### config.mk
export PLATFORM = asap7
export DESIGN_NAME = sobel_bus_arbiter
export DESIGN_NICKNAME = d
export VERILOG_FILES = /design/src/rtl/sobel_bus_arbiter.sv
export SDC_FILE = /design/constraint.sdc
export NUM_CORES = 1
export LEC_CHECK = 0
export ABC_AREA = 1
export BUFFER_PORTS_ARGS = -buffer_cell BUFx4_ASAP7_75t_R
export CORE_UTILIZATION = 46
export CORNER = BC
export CTS_BUF_LIST = BUFx16f_ASAP7_75t_R
export DETAILED_ROUTE_END_ITERATION = 7
export PLACE_DENSITY_LB_ADDON = 0.2
export SKIP_LAST_GASP = 1
export SYNTH_ARGS = -nofsm -noshare
export SYNTH_HDL_FRONTEND = slang
export SYNTH_SLANG_ARGS = --single-unit
### constraint.sdc
# times in ps, capacitances in fF
create_clock -name clk -period 190 [get_ports clk]
set_clock_uncertainty 5 [all_clocks]
set_input_delay 19 -clock clk [delete_from_list [all_inputs] [get_ports clk]]
set_output_delay 19 -clock clk [all_outputs]
set_load 10 [all_outputs]
### src/rtl/sobel_bus_arbiter.sv
// sobel_bus_arbiter: round-robin arbiter sharing one Avalon-MM master between Sobel fetch (rd) and write-out (wr).
// Define SOBEL_ARB_TIMEOUT_EN to abort a transfer stalled for TIMEOUT_CYCLES waitrequest cycles (ack with err).
module sobel_bus_arbiter #(
    parameter int ADDR_W         = 32,
    parameter int DATA_W         = 32,
    parameter int TIMEOUT_CYCLES = 255
) (
    input  logic              clk,
    input  logic              rst,
    input  logic              rd_req,
    input  logic [ADDR_W-1:0] rd_addr,
    output logic              rd_ack,
    output logic [DATA_W-1:0] rd_data,
    input  logic              wr_req,
    input  logic [ADDR_W-1:0] wr_addr,
    input  logic [DATA_W-1:0] wr_data,
    output logic              wr_ack,
    output logic              master_read,
    output logic              master_write,
    output logic [ADDR_W-1:0] master_addr,
    output logic [DATA_W-1:0] master_writedata,
    input  logic [DATA_W-1:0] master_readdata,
    input  logic              master_waitrequest,
    output logic              busy,
    output logic              err
);
    // One-hot with split completion states so every strobe/ack output is a plain flop bit.
    typedef enum logic [4:0] {
        IDLE    = 5'b00001,
        RD      = 5'b00010,
        WR      = 5'b00100,
        RD_DONE = 5'b01000,
        WR_DONE = 5'b10000
    } state_t;

    state_t state, state_nxt;
    logic   last_wr;
    logic   grant_rd, grant_wr, xfer, finish, tmo;

    assign xfer     = state[1] | state[2];
    assign grant_rd = rd_req && (!wr_req || last_wr);
    assign grant_wr = wr_req && (!rd_req || !last_wr);
    assign finish   = !master_waitrequest || tmo;

`ifdef SOBEL_ARB_TIMEOUT_EN
    logic [7:0] wait_cnt;
    assign tmo = xfer && master_waitrequest && (wait_cnt == 8'(TIMEOUT_CYCLES - 1));
    always_ff @(posedge clk)
        if (rst || !xfer || finish) wait_cnt <= '0;
        else wait_cnt <= wait_cnt + 8'd1;
`else
    logic unused_cfg;
    assign unused_cfg = ^8'(TIMEOUT_CYCLES);
    assign tmo = 1'b0;
`endif

    always_ff @(posedge clk)
        state <= rst ? IDLE : state_nxt;

    always_comb begin
        state_nxt = IDLE;
        if (state == IDLE) state_nxt = grant_rd ? RD : grant_wr ? WR : IDLE;
        else if (xfer) state_nxt = finish ? (state == RD ? RD_DONE : WR_DONE) : state;
    end

    always_comb begin
        master_read  = state[1];
        master_write = state[2];
        rd_ack       = state[3];
        wr_ack       = state[4];
        busy         = !state[0];
    end

    always_ff @(posedge clk) begin
        if (rst) begin
            last_wr          <= 1'b1;
            master_addr      <= '0;
            master_writedata <= '0;
            rd_data          <= '0;
            err              <= 1'b0;
        end else begin
            err <= tmo;
            if (state == IDLE && grant_rd) begin
                last_wr     <= 1'b0;
                master_addr <= rd_addr;
            end else if (state == IDLE && grant_wr) begin
                last_wr          <= 1'b1;
                master_addr      <= wr_addr;
                master_writedata <= wr_data;
            end
            if (state == RD && finish) rd_data <= tmo ? '0 : master_readdata;
        end
    end
endmodule

==> flow_summary.html, run 1 <==
<table>
<tr><th>Metric</th><th>Value</th></tr>
<tr><th colspan="2">Floorplan</th></tr>
<tr><td>Die Outline Area</td><td>between 200 and 250 sq um</td></tr>
<tr><td>Starting Density</td><td>0.471</td></tr>
<tr><td>Row count</td><td>47</td></tr>
<tr><td>Width of the die</td><td>14.9 um</td></tr>
<tr><td>Height of the die</td><td>14.9 um</td></tr>
<tr><td>IO Count</td><td>around 240</td></tr>
<tr><td>Core area</td><td>163 sq um</td></tr>
<tr><th colspan="2">Power and ir drop</th></tr>
<tr><td>Total power draw</td><td>4960 uW</td></tr>
<tr><td>Highest ir drop seen on vdd</td><td>10.4 mV</td></tr>
<tr><td>Static power due to leakage</td><td>0.0698 uW</td></tr>
<tr><td>Areal power density over the cells</td><td>43700 mW/mm^2</td></tr>
<tr><th colspan="2">Clocking</th></tr>
<tr><td>Clock net sink count</td><td>102</td></tr>
<tr><td>Clock latency at the later pin of the worst-skew pair</td><td>38 ps</td></tr>
<tr><td>H-tree levels</td><td>3</td></tr>
<tr><td>Post CTS Setup Buffer Count</td><td>0</td></tr>
<tr><td>Clock Path Buffers</td><td>2</td></tr>
<tr><td>Clock buffer count from CTS</td><td>9</td></tr>
<tr><td>Clock tree from TritonCTS</td><td>built</td></tr>
<tr><td>Library cell used as clock root buffer</td><td>BUFx16f_ASAP7_75t_R</td></tr>
<tr><td>Clock Pin Slew Worst Setup and Hold Paths</td><td>10 ps</td></tr>
<tr><th colspan="2">Place</th></tr>
<tr><td>Number of placed instances, taps included</td><td>955</td></tr>
<tr><td>I/O Buffers</td><td>233</td></tr>
<tr><td>Setup Slack @ Placement</td><td>-2.36 ps</td></tr>
<tr><td>Half-perimeter wire length of the detailed placement result</td><td>1.41 mm</td></tr>
<tr><td>Placed cell area</td><td>104 sq um</td></tr>
<tr><td>GP Congestion</td><td>approximately 0.56</td></tr>
<tr><th colspan="2">Critical path</th></tr>
<tr><td>Crit end category</td><td>flop</td></tr>
<tr><td>Critical Path RT</td><td>around 210 ps</td></tr>
<tr><td>Reg-to-reg critical path endpoint</td><td>master_addr[10]$_SDFFE_PP0P_</td></tr>
<tr><td>Register-to-register setup slack</td><td>-3 ps</td></tr>
<tr><td>Worst-path fanout max</td><td>33</td></tr>
<tr><td>Cell depth of the worst flop-to-flop path</td><td>7</td></tr>
<tr><td>Capture point of the critical path</td><td>master_addr[10]$_SDFFE_PP0P_</td></tr>
<tr><td>Type of the worst setup path</td><td>reg -&gt; reg</td></tr>
<tr><td>Data arrival, critical path</td><td>216 ps</td></tr>
<tr><td>Worst reg2reg path startpoint</td><td>state[0]$_SDFFE_PP1P_</td></tr>
<tr><td>Critical path launch point</td><td>state[0]$_SDFFE_PP1P_</td></tr>
<tr><td>Critical Path Start Type</td><td>flop</td></tr>
<tr><th colspan="2">GRT</th></tr>
<tr><td>Aggregate global routing overflow</td><td>0</td></tr>
<tr><td>Total routing resource utilization after global routing</td><td>0.101</td></tr>
<tr><td>Maximum number of pins on one net before global-route repair</td><td>34</td></tr>
<tr><td>Vias in the first global route</td><td>6380</td></tr>
<tr><td>Global-route wire length before repair</td><td>around 3 mm</td></tr>
<tr><th colspan="2">Final layout</th></tr>
<tr><td>Proportion of layout cells with a drive suffix above 1</td><td>0.425</td></tr>
<tr><td>Layout Nets</td><td>1091</td></tr>
<tr><td>Number of inserted diodes</td><td>0</td></tr>
<tr><td>Number of standard cells in the layout, taps in and fillers out</td><td>1055</td></tr>
<tr><td>Final instance area</td><td>around 110 sq um</td></tr>
<tr><td>Area growth syn-to-layout</td><td>47.6%</td></tr>
<tr><td>Final-layout fill cell count</td><td>810</td></tr>
<tr><td>Commonest non-fill, non-tap cells in the layout</td><td>BUFx4_ASAP7_75t_R (233), INVx1_ASAP7_75t_R (147), DFFHQNx1_ASAP7_75t_R (100), NOR2x1_ASAP7_75t_R (86), BUFx2_ASAP7_75t_R (86)</td></tr>
<tr><td>Commonest non-fill, non-tap cell in the layout</td><td>BUFx4_ASAP7_75t_R</td></tr>
<tr><th colspan="2">Logic synthesis</th></tr>
<tr><td>Syn Std Cell Area</td><td>76.9 sq um</td></tr>
<tr><td>Post-synthesis net count</td><td>770</td></tr>
<tr><td>Yosys top cell by area</td><td>DFFHQNx1_ASAP7_75t_R</td></tr>
<tr><td>Cell types with the largest area share after synthesis</td><td>DFFHQNx1_ASAP7_75t_R (39%), OAI21x1_ASAP7_75t_R (13%), NOR2x1_ASAP7_75t_R (9.8%)</td></tr>
<tr><td>Yosys warning count</td><td>1</td></tr>
<tr><td>Number of distinct library cells after synthesis</td><td>21</td></tr>
<tr><td>Syn_area_per_cell</td><td>0.121 sq um</td></tr>
<tr><td>Cell count after synthesis</td><td>637</td></tr>
<tr><td>Number of storage elements in the synthesis netlist</td><td>roughly 100</td></tr>
<tr><td>Sequential cell area fraction in the yosys report</td><td>0.387</td></tr>
<tr><td>Portion of synthesized cell area occupied by the leading cell type</td><td>0.387</td></tr>
<tr><th colspan="2">STA</th></tr>
<tr><td>Slack of the critical path</td><td>-2.75 ps</td></tr>
<tr><td>F_max</td><td>5190 MHz</td></tr>
<tr><td>Final count of negative-setup-slack endpoints</td><td>9</td></tr>
<tr><td>Actual transition at the worst max-transition pin</td><td>84.8 ps</td></tr>
<tr><td>Final Max Slew Viols</td><td>0</td></tr>
<tr><td>Post-layout minimum cycle time</td><td>193 ps</td></tr>
<tr><td>Hold Vio Cnt, Final</td><td>0</td></tr>
<tr><td>Unrepaired setup endpoints after global routing</td><td>no</td></tr>
<tr><td>Worst-case headroom to the max-slew limit</td><td>0.735</td></tr>
<tr><td>Fin crit share</td><td>1.01</td></tr>
<tr><th colspan="2">Drt</th></tr>
<tr><td>Total wirelength of the detailed-routed design</td><td>1.80 mm</td></tr>
<tr><td>Number of nets still failing antenna checks after routing</td><td>0</td></tr>
<tr><td>Number of DRC violations after detailed-routing iteration 0</td><td>79</td></tr>
<tr><td>Number of vias in the routed layout</td><td>slightly above 6000</td></tr>
<tr><td>Vias/cell</td><td>5.81</td></tr>
<tr><td>Residual DRC count</td><td>0</td></tr>
<tr><td>Post-DR wirelength/cell</td><td>1.71 um</td></tr>
<tr><td>First-pass iteration count of the detailed router</td><td>4</td></tr>
<tr><th colspan="2">Job</th></tr>
<tr><td>Max-cap check violation count</td><td>0</td></tr>
<tr><th colspan="2">Min path</th></tr>
<tr><td>Worst min-delay path class</td><td>in -&gt; reg</td></tr>
<tr><th colspan="2">Status</th></tr>
<tr><td>Run status</td><td>complete, but fails checks</td></tr>
<tr><td>Failing checks</td><td>negative setup slack</td></tr>
</table>
==> per-stage QoR <==
stage	hold WS, ps	util	TNS (ps)
after floorplan	17.0	-	-851
after global placement	30.8	0.637	0
after detailed placement	31.2	0.637	-6.30
after CTS	4.65	0.695	0
after global routing	4.45	0.696	0
final	6.41	0.696	-10.2
==> final cells by class <==
cell class,instances,area (sq um),share of cell area
Clock buffer,9,2.89,0.0254
Sequential cell,102,29.8,0.262
Clock inverter,5,0.262,0.00231
Tie cell,1,0.0437,0.000386
Tap cell,94,2.74,0.0242
Multi-Input combinational cell,345,37.5,0.330
Timing Repair Buffer,350,33.6,0.297
Inverter,149,6.60,0.0582
==> synthesized netlist by cell type <==
master,instances
NAND2x1_ASAP7_75t_R,31
BUFx2_ASAP7_75t_R,31
DFFHQNx1_ASAP7_75t_R,102
OAI21x1_ASAP7_75t_R,85
INVx2_ASAP7_75t_R,1
AO21x1_ASAP7_75t_R,3
BUFx4f_ASAP7_75t_R,5
NAND2x2_ASAP7_75t_R,1
NOR3x1_ASAP7_75t_R,22
AND2x2_ASAP7_75t_R,34
BUFx3_ASAP7_75t_R,4
OR3x1_ASAP7_75t_R,1
OA21x2_ASAP7_75t_R,1
NOR2x1_ASAP7_75t_R,86
AND4x1_ASAP7_75t_R,1
TIELOx1_ASAP7_75t_R,1
AND3x1_ASAP7_75t_R,11
NAND3x1_ASAP7_75t_R,22
INVx1_ASAP7_75t_R,148
AOI21x1_ASAP7_75t_R,46
NOR2x2_ASAP7_75t_R,1
==> power breakdown <==
group | internal [uW] | switching (uW) | total [uW] | leakage (uW)
Combinational | 1070 | 1770 | 2840 | 0.0502
Clock | 437 | 308 | 745 | 0.00307
Sequential | 1240 | 126 | 1370 | 0.0166
==> cells by family (layout without fill, tap and decap cells) <==
| family | Yosys count | count (layout) | share of synthesized area |
|---|---|---|---|
| other | 1 | 1 | 0.000569 |
| buffers and inverters | 189 | 513 | 0.127 |
| flip-flops | 102 | 102 | 0.387 |
| AO/OA/AOI/OAI | 135 | 135 | 0.204 |
| AND/OR/NAND/NOR | 210 | 210 | 0.282 |
==> worst min-delay path by stage <==
stage / startpoint / endpoint / slack, ps / depth (start not counted)
after floorplan: master_readdata[2] / rd_data[2]$_SDFFE_PP0P_ / 17 / 2
after global placement: rd_data[17]$_SDFFE_PP0P_ / rd_data[17]$_SDFFE_PP0P_ / 31 / 1
after detailed placement: rd_data[31]$_SDFFE_PP0P_ / rd_data[31]$_SDFFE_PP0P_ / 31 / 1
after CTS: master_readdata[3] / rd_data[3]$_SDFFE_PP0P_ / 5 / 4
after global routing: master_readdata[3] / rd_data[3]$_SDFFE_PP0P_ / 4 / 4
final: master_readdata[28] / rd_data[28]$_SDFFE_PP0P_ / 6 / 4
==> layer usage <==
metal  routed length [um]  GRT usage
M7                      0          0
M6                      0          0
M5                    141     0.0508
M4                    146     0.0367
M3                    889      0.208
M2                    626      0.197
==> critical path: stages, from the launching register on <==
cell and delay, ps:
DFFHQNx2_ASAP7_75t_R 45, INVx2_ASAP7_75t_R 10, NAND2x2_ASAP7_75t_R 13, NOR2x2_ASAP7_75t_R 14, NAND2x2_ASAP7_75t_R 16, BUFx6f_ASAP7_75t_R 22, NOR2x1_ASAP7_75t_R 20, NOR3x1_ASAP7_75t_R 12
==> repair_timing <==
item                                    CTS  global route
gates resized for setup                   0             2
endpoints found under the setup margin    0            11
hold endpoints to repair                 87             0
hold buffers                             86             0
==> state kept, by name (all words and copies together) (netlist names) <==
| name | count |
|---|---|
| state | 5 |
| master_writedata | 32 |
| master_addr | 32 |
| rd_data | 32 |
| last_wr | 1 |
Note: power is estimated with default switching activity, not from simulation.
==> inputs of run 2 (changes only) <==
- BUFFER_PORTS_ARGS: -buffer_cell BUFx4_ASAP7_75t_R -> unset
- CORE_UTILIZATION: 46 -> 55
- DONT_BUFFER_PORTS: unset -> 1
==> flow_summary.html, run 2 (synthesis gave the netlist of run 1 again) <==
<table>
<tr><th>Metric</th><th>Value</th></tr>
<tr><th colspan="2">GRT</th></tr>
<tr><td>Total routing resource utilization after global routing</td><td>0.106</td></tr>
<tr><td>Global-route wire length before repair</td><td>2.62 mm</td></tr>
<tr><td>Aggregate global routing overflow</td><td>0</td></tr>
<tr><td>Maximum number of pins on one net before global-route repair</td><td>42</td></tr>
<tr><td>Vias in the first global route</td><td>5642</td></tr>
<tr><th colspan="2">Power and ir drop</th></tr>
<tr><td>Clock Power Share</td><td>0.174</td></tr>
<tr><td>Switching part of the total</td><td>0.442</td></tr>
<tr><td>Static power due to leakage</td><td>approximately 0.066 uW</td></tr>
<tr><td>Highest ir drop seen on vdd</td><td>14.6 mV</td></tr>
<tr><td>Total power draw</td><td>5250 uW</td></tr>
<tr><td>Combinational cell fraction of total power</td><td>0.563</td></tr>
<tr><td>Sw Pwr</td><td>2320 uW</td></tr>
<tr><td>Cell-internal power</td><td>roughly 3000 uW</td></tr>
<tr><td>Areal power density over the cells</td><td>49700 mW/mm^2</td></tr>
<tr><td>Sequential cell fraction of total power</td><td>0.264</td></tr>
<tr><th colspan="2">Floorplan</th></tr>
<tr><td>Height of the die</td><td>roughly 14 um</td></tr>
<tr><td>Core area</td><td>137 sq um</td></tr>
<tr><td>Die Outline Area</td><td>191 sq um</td></tr>
<tr><td>Width of the die</td><td>13.8 um</td></tr>
<tr><td>IO Count</td><td>235</td></tr>
<tr><td>Starting Density</td><td>0.562</td></tr>
<tr><td>Row count</td><td>43</td></tr>
<tr><th colspan="2">Critical path</th></tr>
<tr><td>Register-to-register setup slack</td><td>-6 ps</td></tr>
<tr><td>Type of the worst setup path</td><td>reg -&gt; reg</td></tr>
<tr><td>Critical Path Start Type</td><td>flop</td></tr>
<tr><td>Worst-path fanout max</td><td>10</td></tr>
<tr><td>Critical Path RT</td><td>212 ps</td></tr>
<tr><td>Data arrival, critical path</td><td>around 220 ps</td></tr>
<tr><td>Crit end category</td><td>flop</td></tr>
<tr><th colspan="2">Clocking</th></tr>
<tr><td>H-tree levels</td><td>3</td></tr>
<tr><td>Clock latency at the later pin of the worst-skew pair</td><td>38 ps</td></tr>
<tr><td>Clock net sink count</td><td>between 100 and 150</td></tr>
<tr><td>Clock buffer count from CTS</td><td>9</td></tr>
<tr><td>Clock Path Buffers</td><td>2</td></tr>
<tr><td>Library cell used as clock root buffer</td><td>BUFx16f_ASAP7_75t_R</td></tr>
<tr><td>Clock Pin Slew Worst Setup and Hold Paths</td><td>approximately 11 ps</td></tr>
<tr><td>Clock tree from TritonCTS</td><td>built</td></tr>
<tr><th colspan="2">STA</th></tr>
<tr><td>Final count of negative-setup-slack endpoints</td><td>22</td></tr>
<tr><td>Fin crit share</td><td>1.03</td></tr>
<tr><td>Unrepaired setup endpoints after global routing</td><td>yes</td></tr>
<tr><td>Slack of the critical path</td><td>-5.90 ps</td></tr>
<tr><td>Worst-case headroom to the max-slew limit</td><td>0.756</td></tr>
<tr><td>Post-layout minimum cycle time</td><td>196 ps</td></tr>
<tr><td>Final Max Slew Viols</td><td>0</td></tr>
<tr><td>F_max</td><td>5100 MHz</td></tr>
<tr><td>Hold Vio Cnt, Final</td><td>0</td></tr>
<tr><td>Actual transition at the worst max-transition pin</td><td>78.1 ps</td></tr>
<tr><th colspan="2">Place</th></tr>
<tr><td>I/O Buffers</td><td>0</td></tr>
<tr><td>Half-perimeter wire length of the detailed placement result</td><td>about 1.2 mm</td></tr>
<tr><td>GP Congestion</td><td>0.569</td></tr>
<tr><td>Number of placed instances, taps included</td><td>712</td></tr>
<tr><th colspan="2">Drt</th></tr>
<tr><td>M4 WL post-DR</td><td>198 um</td></tr>
<tr><td>Number of DRC violations after detailed-routing iteration 0</td><td>63</td></tr>
<tr><td>Number of nets still failing antenna checks after routing</td><td>0</td></tr>
<tr><td>Residual DRC count</td><td>0</td></tr>
<tr><td>Number of vias in the routed layout</td><td>between 6000 and 7000</td></tr>
<tr><td>Post-DR wirelength/cell</td><td>1.98 um</td></tr>
<tr><td>Vias/cell</td><td>6.30</td></tr>
<tr><td>M2 WL</td><td>629 um</td></tr>
<tr><td>First-pass iteration count of the detailed router</td><td>4</td></tr>
<tr><td>Total wirelength of the detailed-routed design</td><td>1.92 mm</td></tr>
<tr><td>Detailed-routed wire length on M3</td><td>942 um</td></tr>
<tr><th colspan="2">Final layout</th></tr>
<tr><td>Area growth syn-to-layout</td><td>37.4%</td></tr>
<tr><td>Commonest non-fill, non-tap cell in the layout</td><td>BUFx2_ASAP7_75t_R</td></tr>
<tr><td>Number of standard cells in the layout, taps in and fillers out</td><td>a little under 1000</td></tr>
<tr><td>Commonest non-fill, non-tap cells in the layout</td><td>BUFx2_ASAP7_75t_R (220), INVx1_ASAP7_75t_R (146), DFFHQNx1_ASAP7_75t_R (100), NOR2x1_ASAP7_75t_R (86), OAI21x1_ASAP7_75t_R (85)</td></tr>
<tr><td>Final core area utilization</td><td>0.773</td></tr>
<tr><td>Number of inserted diodes</td><td>0</td></tr>
<tr><td>Top Registers</td><td>master_addr x32, master_writedata x32, rd_data x32</td></tr>
<tr><td>Proportion of layout cells with a drive suffix above 1</td><td>0.379</td></tr>
<tr><td>Layout Nets</td><td>1014</td></tr>
<tr><th colspan="2">Status</th></tr>
<tr><td>Failing checks</td><td>negative setup slack</td></tr>
<tr><td>Run status</td><td>complete, but fails checks</td></tr>
<tr><th colspan="2">Job</th></tr>
<tr><td>Max-cap check violation count</td><td>0</td></tr>
<tr><th colspan="2">Min path</th></tr>
<tr><td>Worst min-delay path class</td><td>in -&gt; reg</td></tr>
</table>
## run 2: cell types whose count changed in the layout (fill, tap and decap cells not counted), sizes merged
cell | before | now
BUF | 359 | 285
INV | 154 | 152
## run 2: worst paths after layout
check	start	endpoint	cells after the start
worst max-delay path	state[2]$_SDFFE_PP0P_	master_writedata[21]$_SDFFE_PP0P_	8
worst min-delay path	rd_addr[0]	master_addr[0]$_SDFFE_PP0P_	5
worst max register to register	state[2]$_SDFFE_PP0P_	master_writedata[21]$_SDFFE_PP0P_	8
worst min register to register	rd_data[15]$_SDFFE_PP0P_	rd_data[15]$_SDFFE_PP0P_	1
## run 2: layout make-up
class / instances / area, sq um
clock buffer: 12 / 3.85
clock inverter: 3 / 0.219
fill: 510 / 31.0
inverter: 149 / 6.60
multi-input combinational: 345 / 38.9
sequential: 102 / 29.8
tap: 86 / 2.51
tie: 1 / 0.0437
timing repair buffer: 273 / 23.8
## run 2: worst max-delay path, cell delays in order, from the launching register on
cell                  delay [ps]
DFFHQNx1_ASAP7_75t_R          40
NAND3x1_ASAP7_75t_R           23
BUFx3_ASAP7_75t_R             20
NOR3x2_ASAP7_75t_R            13
NAND2x2_ASAP7_75t_R           23
BUFx3_ASAP7_75t_R             20
BUFx12f_ASAP7_75t_R           15
OAI21x1_ASAP7_75t_R           10
NOR2x1_ASAP7_75t_R             9
## run 2: power groups by stage
stage / sequential [uW] / clock (uW) / combinational, uW
2_1_floorplan: 1390 / 0 / 2150
3_3_place_gp: 1390 / 0 / 2300
3_5_place_dp: 1390 / 0 / 2320
4_1_cts: 1370 / 918 / 2440
5_1_grt: 1400 / 938 / 3040
6_report: 1390 / 913 / 2960
## run 2: through the flow
stage	hold slack (ps)	worst slack [ps]	TNS, ps	cell area, sq um
4_1_cts	-17.9	1.05	0	94.8
6_report	0.849	-5.90	-63.1	106
3_5_place_dp	11.9	-0.246	-0.246	80.0
2_1_floorplan	17.0	-19.6	-851	77.3
5_1_grt	0.0136	-9.88	-286	106
3_3_place_gp	11.4	2.50	0	80.0
## run 2: repair_timing
action / CTS / global route
endpoints found under the setup margin: 0 / 44
hold buffers: 147 / 73
resized for setup: 0 / 43
setup buffers: 0 / 16
hold endpoints to repair: 102 / 61
## run 2: routing by layer
metal	vias to the layer above	part of all wire	track usage
M7	-	0	0
M6	0	0	0
M5	2	0.078	0.0559
M4	147	0.10	0.0491
M3	449	0.49	0.207
M2	3113	0.33	0.208
M1	2402	-	-
==> inputs of run 3 (changes only) <==
- SETUP_SLACK_MARGIN: unset -> 20.0
- TNS_END_PERCENT: unset -> 50
==> flow_summary.html, run 3 (synthesis gave the netlist of run 1 again) <==
<table>
<tr><th>Metric</th><th>Value</th></tr>
<tr><th colspan="2">Critical path</th></tr>
<tr><td>Crit end category</td><td>flop</td></tr>
<tr><td>Data arrival, critical path</td><td>207 ps</td></tr>
<tr><td>Critical Path RT</td><td>212 ps</td></tr>
<tr><td>Type of the worst setup path</td><td>reg -&gt; reg</td></tr>
<tr><td>Worst-path fanout max</td><td>15</td></tr>
<tr><td>Critical Path Start Type</td><td>flop</td></tr>
<tr><th colspan="2">GRT</th></tr>
<tr><td>Total routing resource utilization after global routing</td><td>0.109</td></tr>
<tr><td>Vias in the first global route</td><td>5630</td></tr>
<tr><td>Global-route wire length before repair</td><td>2.71 mm</td></tr>
<tr><td>Maximum number of pins on one net before global-route repair</td><td>33</td></tr>
<tr><td>Aggregate global routing overflow</td><td>0</td></tr>
<tr><th colspan="2">Place</th></tr>
<tr><td>Setup Slack @ Placement</td><td>0.831 ps</td></tr>
<tr><td>GP Congestion</td><td>0.558</td></tr>
<tr><td>Number of placed instances, taps included</td><td>approximately 720</td></tr>
<tr><td>Placed cell area</td><td>80.0 sq um</td></tr>
<tr><td>I/O Buffers</td><td>0</td></tr>
<tr><td>Half-perimeter wire length of the detailed placement result</td><td>roughly 1.2 mm</td></tr>
<tr><th colspan="2">Final layout</th></tr>
<tr><td>Number of standard cells in the layout, taps in and fillers out</td><td>949</td></tr>
<tr><td>Proportion of layout cells with a drive suffix above 1</td><td>0.367</td></tr>
<tr><td>Layout Nets</td><td>992</td></tr>
<tr><td>Top Registers</td><td>master_addr x32, master_writedata x32, rd_data x32</td></tr>
<tr><td>Final instance area</td><td>~100 sq um</td></tr>
<tr><td>Final core area utilization</td><td>0.743</td></tr>
<tr><td>Number of inserted diodes</td><td>0</td></tr>
<tr><td>Area growth syn-to-layout</td><td>32.2%</td></tr>
<tr><td>Commonest non-fill, non-tap cell in the layout</td><td>BUFx2_ASAP7_75t_R</td></tr>
<tr><td>Commonest non-fill, non-tap cells in the layout</td><td>BUFx2_ASAP7_75t_R (200), INVx1_ASAP7_75t_R (145), DFFHQNx1_ASAP7_75t_R (101), OAI21x1_ASAP7_75t_R (85), NOR2x1_ASAP7_75t_R (83)</td></tr>
<tr><th colspan="2">Drt</th></tr>
<tr><td>Residual DRC count</td><td>0</td></tr>
<tr><td>Total wirelength of the detailed-routed design</td><td>between 1.5 and 2 mm</td></tr>
<tr><td>Number of nets still failing antenna checks after routing</td><td>0</td></tr>
<tr><td>First-pass iteration count of the detailed router</td><td>3</td></tr>
<tr><td>Post-DR wirelength/cell</td><td>2.01 um</td></tr>
<tr><td>Vias/cell</td><td>6.34</td></tr>
<tr><td>Number of vias in the routed layout</td><td>about 6000</td></tr>
<tr><td>Number of DRC violations after detailed-routing iteration 0</td><td>92</td></tr>
<tr><th colspan="2">Status</th></tr>
<tr><td>Run status</td><td>complete, but fails checks</td></tr>
<tr><td>Failing checks</td><td>negative hold slack</td></tr>
<tr><th colspan="2">Power and ir drop</th></tr>
<tr><td>Clock Power Share</td><td>0.179</td></tr>
<tr><td>Highest ir drop seen on vdd</td><td>15.2 mV</td></tr>
<tr><td>Switching part of the total</td><td>0.462</td></tr>
<tr><td>Sw Pwr</td><td>2260 uW</td></tr>
<tr><td>Combinational cell fraction of total power</td><td>0.541</td></tr>
<tr><td>Cell-internal power</td><td>approximately 2600 uW</td></tr>
<tr><td>Areal power density over the cells</td><td>approximately 48000 mW/mm^2</td></tr>
<tr><td>Sequential cell fraction of total power</td><td>0.281</td></tr>
<tr><td>Static power due to leakage</td><td>approximately 0.060 uW</td></tr>
<tr><th colspan="2">STA</th></tr>
<tr><td>Final count of negative-setup-slack endpoints</td><td>0</td></tr>
<tr><td>Hold Vio Cnt, Final</td><td>14</td></tr>
<tr><td>Post-layout minimum cycle time</td><td>~190 ps</td></tr>
<tr><td>Final-layout setup total negative slack</td><td>0 ps</td></tr>
<tr><td>Unrepaired setup endpoints after global routing</td><td>yes</td></tr>
<tr><td>Slack of the critical path</td><td>4.65 ps</td></tr>
<tr><td>Final Max Slew Viols</td><td>0</td></tr>
<tr><td>Actual transition at the worst max-transition pin</td><td>79.5 ps</td></tr>
<tr><td>F_max</td><td>5400 MHz</td></tr>
<tr><td>Fin Hold WS</td><td>-28.4 ps</td></tr>
<tr><td>Fin crit share</td><td>0.976</td></tr>
<tr><td>Worst-case headroom to the max-slew limit</td><td>0.752</td></tr>
<tr><th colspan="2">Floorplan</th></tr>
<tr><td>Die Outline Area</td><td>191 sq um</td></tr>
<tr><td>Width of the die</td><td>13.8 um</td></tr>
<tr><td>Height of the die</td><td>13.8 um</td></tr>
<tr><td>Core area</td><td>137 sq um</td></tr>
<tr><td>IO Count</td><td>~240</td></tr>
<tr><td>Starting Density</td><td>0.562</td></tr>
<tr><td>Row count</td><td>43</td></tr>
<tr><th colspan="2">Clocking</th></tr>
<tr><td>H-tree levels</td><td>3</td></tr>
<tr><td>Clock Path Buffers</td><td>2</td></tr>
<tr><td>Clock buffer count from CTS</td><td>9</td></tr>
<tr><td>Clock net sink count</td><td>between 100 and 150</td></tr>
<tr><td>Clock latency at the later pin of the worst-skew pair</td><td>38 ps</td></tr>
<tr><td>Clock Pin Slew Worst Setup and Hold Paths</td><td>10 ps</td></tr>
<tr><td>Library cell used as clock root buffer</td><td>BUFx16f_ASAP7_75t_R</td></tr>
<tr><td>Clock tree from TritonCTS</td><td>built</td></tr>
<tr><th colspan="2">Job</th></tr>
<tr><td>Max-cap check violation count</td><td>0</td></tr>
<tr><th colspan="2">Min path</th></tr>
<tr><td>Worst min-delay path class</td><td>in -&gt; reg</td></tr>
</table>
## run 3: worst max-delay path, cell delays in order (launching register included)
cell and delay (ps):
DFFHQNx2_ASAP7_75t_R 43, INVx2_ASAP7_75t_R 9, NAND2x2_ASAP7_75t_R 13, NOR2x2_ASAP7_75t_R 14, NAND2x2_ASAP7_75t_R 20, NAND2x2_ASAP7_75t_R 14
BUFx6f_ASAP7_75t_R 21, AND2x2_ASAP7_75t_R 20, NOR2x1_ASAP7_75t_R 9
## run 3: repair_timing
item / in CTS / in global routing
hold buffers: 148 / 51
setup buffers: 2 / 6
endpoints found under the hold margin: 102 / 53
gates cloned: 0 / 10
setup endpoints to repair: 96 / 97
pin swaps: 2 / 8
resized for setup: 2 / 31
## run 3: stage by stage
step | hold slack, ps | power (uW)
after global placement | 11.5 | 3700
after detailed placement | 11.3 | 3720
after global routing | -30.2 | 5010
after CTS | -30.2 | 4680
final | -28.4 | 4890
after floorplan | 17.0 | 3540
## run 3: worst paths after layout
path                                  from                                 to  slack, ps  depth (start not counted)
setup / recovery     state[0]$_SDFFE_PP1P_  master_writedata[19]$_SDFFE_PP0P_          5                          8
hold / removal                         rst              state[2]$_SDFFE_PP0P_        -28                          1
setup reg to reg     state[0]$_SDFFE_PP1P_  master_writedata[19]$_SDFFE_PP0P_          5                          8
hold reg to reg   rd_data[13]$_SDFFE_PP0P_           rd_data[13]$_SDFFE_PP0P_         31                          1
## run 3: area by class of cell
cell class | instances | area (sq um)
Clock buffer | 11 | 3.53
Inverter | 149 | 6.65
Fill cell | 574 | 35.1
Sequential cell | 102 | 29.8
Clock inverter | 4 | 0.321
Multi-Input combinational cell | 346 | 38.1
Tap cell | 86 | 2.51
Timing Repair Buffer | 250 | 20.7
Tie cell | 1 | 0.0437
## run 3: layer usage
layer / routed length [um] / share of wire / track usage / up-vias
M1: - / - / - / 2359
M2: 631 / 0.33 / 0.221 / 3029
M3: 914 / 0.48 / 0.210 / 497
M4: 228 / 0.12 / 0.0522 / 136
M5: 133 / 0.070 / 0.0536 / 0
M6: 0 / 0 / 0 / 0
M7: 0 / 0 / 0 / -
## run 3: power groups by stage
stage               Sequential [uW]  Clock, uW  Combinational [uW]
floorplan                      1390          0                2150
global placement               1390          0                2300
detailed placement             1390          0                2320
CTS                            1370        878                2430
global route                   1380        900                2720
finish                         1370        873                2640
